<file path="config.mk">
export PLATFORM = ihp-sg13g2
export DESIGN_NAME = sweep_settle_timer
export DESIGN_NICKNAME = d
export VERILOG_FILES = /design/src/rtl/sweep_settle_timer.sv
export SDC_FILE = /design/constraint.sdc
export NUM_CORES = 1
export LEC_CHECK = 0
export BUFFER_PORTS_ARGS = -buffer_cell sg13g2_buf_4
export CORE_AREA = 22 22 85 88
export DETAILED_ROUTE_END_ITERATION = 6
export DIE_AREA = 0 0 107 110
export PLACE_DENSITY_LB_ADDON = 0.25
export SLEW_MARGIN = 30
export SYNTH_ARGS = -nofsm -noshare
export SYNTH_HDL_FRONTEND = slang
export SYNTH_SLANG_ARGS = --single-unit
</file>
<file path="constraint.sdc">
create_clock -name clk -period 0.95 [get_ports clk]
set_input_delay 0.0475 -clock clk [delete_from_list [all_inputs] [get_ports clk]]
set_output_delay 0.0475 -clock clk [all_outputs]
set_load 0.01 [all_outputs]
</file>
<file path="src/rtl/sweep_settle_timer.sv">
// Per-vector settle down-counter: load restarts it at SETTLE,
// expire flags the compare cycle.
module sweep_settle_timer #(
  parameter int SETTLE = 0
) (
  input  logic clk,
  input  logic rst,
  input  logic load,
  input  logic en,
  output logic expire
);

  logic [7:0] cnt;

  assign expire = (cnt == 8'd0);

  always_ff @(posedge clk or posedge rst) begin
    if (rst) begin
      cnt <= 8'd0;
    end else if (load) begin
      cnt <= 8'(SETTLE);
    end else if (en && !expire) begin
      cnt <= cnt - 8'd1;
    end
  end

endmodule

</file>
==> out/metrics.csv, run 1 <==
metric,value,unit
clk slew on worst S/H paths,50,ps
simple-gate area share of the yosys netlist,0.3181,
Largest register FFs,8,
flip-flop and latch area,401.0,um^2
vias per std cell,5.742,
final hold violations,0,
fin. max-slew vios,0,
Slew @ Worst Pin,224.8,ps
Fillers,297,
top post-synthesis cells by area,"dfrbpq_1 (52%), a21oi_1 (6.0%), nand3b_1 (5.1%)",
"most common cell after layout, fill and taps aside",buf_1,
Worst-Skew Late Latency,160,ps
CP Class,reg -> reg,
nets,68,
Tot Pwr,619.4,uW
fmax,1.111,GHz
CTS tree,built,
total global routing track utilization,0.01761,
post-DP HPWL,946,um
Die ar.,11770,um^2
placed instance area,847.3,um^2
CP Capture Type,flip-flop,
register bit total from synthesis,8,
synth warn,1,
final instance area,927.2,um^2
multiplexer share of the synthesized area,0,
ant diodes,0,
max-fanout violation count,0,
CTS Buffer Depth,2,
grt total ovfl,0,
Top Ports,5,
peak supply drop,2.467,mV
initial core utilization,0.1863,
Required @ worst endpoint,990,ps
first-pass GRT wire length,2.210,mm
row count,17,
clock sinks,8,
IO Port Bufs,4,
Post-CTS Hold Buffers,0,
DR iter-0 viols,15,
initial antenna violation count,0,
"Seq/Total Area, Yosys",0.5205,
worst-path fanout max,3,
die width,107,um
min-delay worst type,in -> reg,
top cell type's share of synthesized area,0.5205,
pre-CTS WS,68.51,ps
Regs by FF count,cnt x8,
unrepaired setup endpoints after global routing,true,
"Avg Cell Area, Syn",16.37,um^2
Clock Tree Root,buf_2,
die height,110,um
Max-slew headroom,0.9103,
crit path from,cnt[2],
CTS Buf Count,3,
final setup violation count,0,
largest family of logic cells by synthesized area,simple AND/OR/NAND/NOR gates,
final WL,1.365,mm
well tap count,0,
Pre-Repair DR Iteration Count,4,
Post-Synthesis Cells,46,
leakage dissipation,195.7,nW
Detail Route Antenna Nets,0,
max_cap viols,0,
clk_skew,2.792,ps
xor/xnor share of the synthesized area,0,
multi-input logic area,353.8,um^2
min-delay src,load,
WP data arrival,940,ps
syn nets,50,
Hold Slack,28.35,ps
status,completed,
PD cells,668.1,nW/um^2
setup TNS after final layout,0,ps
depth of the CTS H-tree,1,
largest net degree at the start of global routing,9,
CORE AREA,4041,um^2
gpl congestion,0.4531,
setup ws final,49.68,ps
Top reg by flops,cnt,
vias in the first global route,370,
"Area growth, synth to finish",23.13,%
Mapped Area,753.0,um^2
Critical Path Source Type,flip-flop,
Compound-Gate Fraction of Synth Area,0.1325,
Final min period,900.3,ps
most frequent cells in the layout,"buf_1 (9), a21oi_1 (5), dfrbpq_2 (5)",
via count,356,
drc violations,0,
Routed WL per cell,22.02,um
count of cell types in the netlist,20,
period utilisation layout,0.9477,
Reg-to-Reg Start,cnt[2],
Synth area leader,dfrbpq_1,
layout cell share with drive strength beyond 1,0.2742,
[where the power goes]
part           switching [mW]  internal (mW)
combinational          0.0156         0.0108
clock                  0.0765         0.0625
sequential                  0          0.454
[per-stage QoR]
stage / std cells / utilization
4_1_cts: 59 / 0.2200
6_report: 62 / 0.2295
2_1_floorplan: 46 / -
3_3_place_gp: 55 / 0.2097
3_5_place_dp: 55 / 0.2097
5_1_grt: 62 / 0.2295
[kinds of logic after synthesis]
| group | after synthesis |
|---|---|
| simple gates | 24 |
| compound gates | 10 |
| flops | 8 |
| buf+inv | 4 |
[synth_stat cells]
master	n
dfrbpq_1	8
a21oi_1	5
inv_1	4
nand2_1	4
nand2b_1	3
nand3b_1	3
nor3_1	3
o21ai_1	3
nor2_1	2
a21o_1	1
a21oi_2	1
nand3_1	1
nand4_1	1
nor2_2	1
nor2b_1	1
nor3_2	1
nor4_1	1
or2_1	1
or3_1	1
or4_1	1
[worst max-delay path, stage by stage (launching register included)]
cell	delay, ps
dfrbpq_1	220
nor3_2	120
nand4_1	190
or3_1	200
a21oi_2	50
[final timing paths]
check	cells past startpoint	endpoint	slack (ps)
max in group asynchronous	2	cnt[3]	650
setup / recovery	4	cnt[6]	50
min in group asynchronous	2	cnt[0]	270
hold reg to reg	2	cnt[5]	320
hold / removal	2	cnt[2]	30
setup reg to reg	4	cnt[6]	50
[layer usage]
layer | vias up | wire, um | track usage | share of wire
Metal1 | 200 | - | - | -
Metal2 | 154 | 783 | 0.04575 | 0.57
Metal3 | 2 | 576 | 0.02675 | 0.42
Metal4 | 0 | 6 | 0 | 0.0044
Metal5 | - | 0 | 0 | 0
[repair_timing]
item,CTS,global route
setup endpoints to repair,1,5
resized for setup,1,6
pin swaps,1,5
endpoints found under the hold margin,0,0
setup buffers,1,3
[final cells by class]
cell class | instances | share of cell area
flip-flops and latches | 8 | 0.4325
multi-input cells | 34 | 0.3816
repair buffers | 13 | 0.1331
clock buffers | 3 | 0.02935
inverters | 4 | 0.02348
No activity file was read; power rests on OpenSTA's default activity.
==> run 2: changes to the inputs <==
--- a/config.mk
+++ b/config.mk
@@ -5,6 +5,7 @@
 export SDC_FILE = /design/constraint.sdc
 export NUM_CORES = 1
 export LEC_CHECK = 0
+export ABC_AREA = 1
 export BUFFER_PORTS_ARGS = -buffer_cell sg13g2_buf_4
 export CORE_AREA = 22 22 85 88
 export DETAILED_ROUTE_END_ITERATION = 6
==> out/metrics.csv, run 2 <==
metric,value,unit
Detail Route Antenna Nets,0,
WL Metal2,739,um
register bit total from synthesis,8,
Post-CTS Hold Buffers,0,
setup ws final,-76.24,ps
final hold violations,0,
depth of the CTS H-tree,1,
initial core utilization,0.2115,
Hold EP,cnt[2],
via count,434,
status,finished with violations,
most frequent cells in the layout,"buf_1 (11), nand3_1 (10), nand2_1 (10)",
Fillers,298,
post-DP HPWL,1.045,mm
CTS tree,built,
Die ar.,11770,um^2
Pre-Repair DR Iteration Count,4,
top post-synthesis cells by area,"dfrbpq_1 (46%), nand3_1 (11%), nand4_1 (8.9%)",
ys flop type,dfrbpq_1,
"Area growth, synth to finish",19.53,%
Routed WL per cell,19.51,um
WL Metal4,29,um
final WL,1.502,mm
peak supply drop,3.989,mV
fmax,0.9744,GHz
CTS Buffer Depth,2,
worst-path fanout max,2,
IO Port Bufs,4,
Post-Synthesis Cells,57,
grt total ovfl,0,
Flop pwr share,0.427,
DR iter-0 viols,13,
count of cell types in the netlist,14,
initial antenna violation count,0,
combinational power share,0.473,
CP Class,reg -> out,
R2R depth,8,
clk_skew,5.348,ps
xor/xnor share of the synthesized area,0.05096,
first-pass GRT wire length,2.577,mm
Top reg by flops,cnt,
top cell type's share of synthesized area,0.4586,
Top Ports,5,
Reg-to-Reg Start,cnt[0],
fin. max-slew vios,0,
Synth area leader,dfrbpq_1,
WP data arrival,980,ps
multiplexer share of the synthesized area,0,
final setup violation count,7,
switching share of power,0.3174,
total global routing track utilization,0.02004,
Net Sw Power,478.1,uW
failing checks,negative setup slack,
P_int,1.028,mW
well tap count,0,
largest net degree at the start of global routing,9,
Util after Layout,0.2528,
die height,110,um
drc violations,0,
Top Metal Used,Metal4,
Slew @ Worst Pin,238.8,ps
max-fanout violation count,0,
Regs by FF count,cnt x8,
Post-synth top cells,"nand2_1 (10), nand3_1 (10), inv_1 (9), dfrbpq_1 (8), nand4_1 (7)",
Critical Path Source Type,flip-flop,
synth warn,1,
die width,107,um
CP Capture Type,output pin,
vias in the first global route,436,
row count,17,
Largest register FFs,8,
"most common cell after layout, fill and taps aside",buf_1,
min-delay worst type,in -> reg,
WL Metal3,733,um
"Avg Cell Area, Syn",14.99,um^2
setup TNS after final layout,-387.1,ps
pre-CTS WS,-8.338,ps
max_cap viols,0,
clk slew on worst S/H paths,50,ps
Hold Path Depth,3,
CORE AREA,4041,um^2
Clock power frac,0.099,
Max-slew headroom,0.9048,
nets,82,
syn nets,61,
Tot Pwr,1.507,mW
leakage dissipation,190.2,nW
min-delay src,en,
"Seq/Total Area, Yosys",0.4586,
Required @ worst endpoint,900,ps
Mapped Area,854.6,um^2
Compound-Gate Fraction of Synth Area,0.02123,
ant diodes,0,
PD cells,1475,nW/um^2
period utilisation layout,1.080,
layout cell share with drive strength beyond 1,0.2208,
vias per std cell,5.636,
Worst R2R Setup Slack,-50,ps
Worst-Skew Late Latency,150,ps
Reg2Reg Capture Point,cnt[3],
Final min period,1026,ps
gpl congestion,0.4563,
clock sinks,8,
CTS Buf Count,3,
unrepaired setup endpoints after global routing,true,
largest family of logic cells by synthesized area,simple AND/OR/NAND/NOR gates,
Clock Tree Root,buf_2,
simple-gate area share of the yosys netlist,0.3503,
[run 2: cell count changes after synthesis, moves of 2 or more]
cell	delta
nand4_1	+6
a21oi_1	-3
o21ai_1	-3
nor3_1	-3
nand3b_1	-3
nand2_1	+6
nand2b_1	-2
buf_4	+2
xnor2_1	+3
inv_1	+5
nor2_1	-2
nand3_1	+9
[run 2: power by group through the flow]
stage          Combinational (mW)  Clock, mW  Sequential (mW)
6_report                    0.713      0.149            0.644
5_1_grt                     0.798      0.164            0.652
4_1_cts                     0.690      0.154            0.642
3_5_place_dp                0.592          0            0.649
3_3_place_gp                0.588          0            0.650
2_1_floorplan               0.402          0            0.648
[run 2: critical path, stage by stage, from the launching register on]
cell and delay (ps):
dfrbpq_2 190, nor2_2 60, nand3_1 130, nor3_2 110, nand3_1 120, buf_2 110, inv_1 30, buf_4 90
[run 2: cells by family after synthesis]
family	after synthesis
flops	8
simple gates	32
xor+xnor	3
compound gates	2
buf+inv	12
[run 2: what timing repair did]
item	CTS	global route
pin swaps	1	3
resized for setup	0	3
setup endpoints to repair	7	9
setup buffers	5	1
endpoints found under the hold margin	0	0
[run 2: area by class of cell]
class,instances,area (um^2),area share
Sequential cell,8,395.5,0.3872
Multi-Input combinational cell,37,361.1,0.3535
Timing Repair Buffer,19,181.4,0.1776
Inverter,9,48.99,0.04796
Clock buffer,4,34.47,0.03375
[run 2: how the worst max path moves through the flow]
stage	slack [ps]	cells past startpoint	from	to
2_1_floorplan	-20	8	cnt[0]	cnt[4]
3_3_place_gp	40	7	cnt[0]	cnt[1]
3_5_place_dp	-8	7	cnt[0]	cnt[3]
4_1_cts	-70	7	cnt[0]	expire
5_1_grt	-160	7	cnt[0]	expire
6_report	-80	7	cnt[0]	expire
[run 2: per-stage QoR]
step                hold WS (ps)  instance area [um^2]  std cells
floorplan                  220.5                 856.4         57
global placement           259.7                 938.0         68
CTS                        90.52                  1016         77
global route               89.49                  1022         77
finish                     95.11                  1022         77
detailed placement         264.0                 938.0         68
[run 2: metal layers]
metal	GRT usage	vias up
Metal3	0.03567	6
Metal4	0	0
Metal1	-	236
Metal2	0.04534	192
Metal5	0	-
==> run 3: changes to the inputs <==
==> constraint.sdc (replaced) <==
create_clock -name clk -period 0.95 [get_ports clk]
set_input_delay 0.285 -clock clk [delete_from_list [all_inputs] [get_ports clk]]
set_output_delay 0.285 -clock clk [all_outputs]
set_load 0.01 [all_outputs]
==> out/metrics.csv, run 3 (synthesis results as in run 2) <==
metric,value,unit
Pre-Repair DR Iteration Count,4,
clk_skew,4.437,ps
Post-CTS Hold Buffers,0,
status,finished with violations,
Worst R2R Setup Slack,-210,ps
CORE AREA,4041,um^2
DR iter-0 viols,37,
failing checks,negative setup slack,
period utilisation layout,1.274,
setup ws final,-260.1,ps
pre-CTS WS,-121.1,ps
Critical Path Source Type,flip-flop,
Reg-to-Reg Start,cnt[0],
Tot Pwr,1.730,mW
crit path buf inv count,3,
gpl congestion,0.4813,
max_cap viols,0,
unrepaired setup endpoints after global routing,true,
Die ar.,11770,um^2
total global routing track utilization,0.02094,
initial core utilization,0.2115,
Required @ worst endpoint,660,ps
drc violations,0,
Util after Layout,0.2735,
PD cells,1565,nW/um^2
CTS Buf Count,3,
row count,17,
final WL,1.526,mm
"CP delay by family, top",simple AND/OR/NAND/NOR gates,
CTS Buffer Depth,2,
Top Ports,5,
final instance area,1105,um^2
leakage dissipation,185.9,nW
"Slowest-stage cell, CP",dfrbpq_2,
vias in the first global route,475,
largest net degree at the start of global routing,9,
"most common cell after layout, fill and taps aside",buf_1,
vias per std cell,5.253,
ant diodes,0,
Top reg by flops,cnt,
via count,436,
peak supply drop,8.478,mV
fmax,0.8264,GHz
die height,110,um
Regs by FF count,cnt x8,
CP Capture Type,output pin,
clock sinks,8,
min-delay src,cnt[7],
Finished Layout Cells,83,
max-fanout violation count,0,
placed insts,73,
Hold Path Depth,1,
Max-slew headroom,0.9085,
Reg2Reg Capture Point,cnt[1],
most frequent CP cell,nand3_1,
clk slew on worst S/H paths,50,ps
first-pass GRT wire length,2.635,mm
fin. max-slew vios,0,
CTS tree,built,
CP cell instances,nor2_2 > nand3_1 > nor3_2 > nand3_1 > buf_4 > inv_4 > buf_8,
CP Class,reg -> out,
Detail Route Antenna Nets,0,
placed instance area,985.2,um^2
initial antenna violation count,0,
grt total ovfl,0,
most frequent cells in the layout,"buf_1 (19), nand3_1 (10), nand2_1 (10)",
Worst-Skew Late Latency,150,ps
die width,107,um
layout cell share with drive strength beyond 1,0.1928,
Clock Tree Root,buf_2,
worst-path fanout max,2,
Hold EP,cnt[7],
R2R depth,10,
final setup violation count,7,
WP data arrival,930,ps
final hold violations,0,
IO Port Bufs,4,
post-DP HPWL,1.116,mm
well tap count,0,
"slowest stage delay, CP",190,ps
Routed WL per cell,18.39,um
depth of the CTS H-tree,1,
Fillers,290,
"Area growth, synth to finish",29.30,%
Final min period,1210,ps
min-delay worst type,reg -> reg,
Slew @ Worst Pin,229.5,ps
Largest register FFs,8,
nets,88,
-- run 3: worst max path at each step --
| stage | cells after the start | startpoint | to |
|---|---|---|---|
| detailed placement | 7 | cnt[1] | expire |
| CTS | 7 | cnt[0] | expire |
| global route | 7 | cnt[0] | expire |
| floorplan | 6 | cnt[1] | expire |
| global placement | 7 | cnt[1] | expire |
| finish | 7 | cnt[0] | expire |
-- run 3: per-layer routing --
layer	GRT usage	share of wire	vias to the layer above	wire length, um
Metal1	-	-	248	-
Metal2	0.05270	0.53	181	808
Metal3	0.03312	0.44	7	664
Metal4	0	0.035	0	53
Metal5	0	0	-	0
-- run 3: layout make-up --
type	instances	area, um^2	share of cell area
repair buffers	25	259.5	0.2348
clock buffers	4	34.47	0.03120
multi-input cells	37	361.1	0.3268
inverters	9	54.43	0.04926
flip-flops and latches	8	395.5	0.3580
-- run 3: repair_timing --
item | in CTS | in global routing
pin swaps | 6 | 3
setup buffers | 7 | 1
endpoints found under the hold margin | 0 | 0
cloned | 0 | 0
endpoints found under the setup margin | 7 | 9
resized for setup | 2 | 3
-- run 3: power breakdown --
| group | total (mW) | switching (mW) | internal (mW) |
|---|---|---|---|
| Clock | 0.146 | 0.0719 | 0.0741 |
| Combinational | 0.944 | 0.409 | 0.536 |
| Sequential | 0.639 | 0.0339 | 0.605 |
| Total | 1.73 | 0.514 | 1.22 |
-- run 3: stage by stage --
stage | hold slack (ps) | setup TNS (ps)
after floorplan | 270.1 | -459.2
after global placement | 292.2 | -765.4
after detailed placement | 296.3 | -665.8
after CTS | 313.0 | -1055
after global routing | 331.2 | -2284
final | 303.6 | -1458
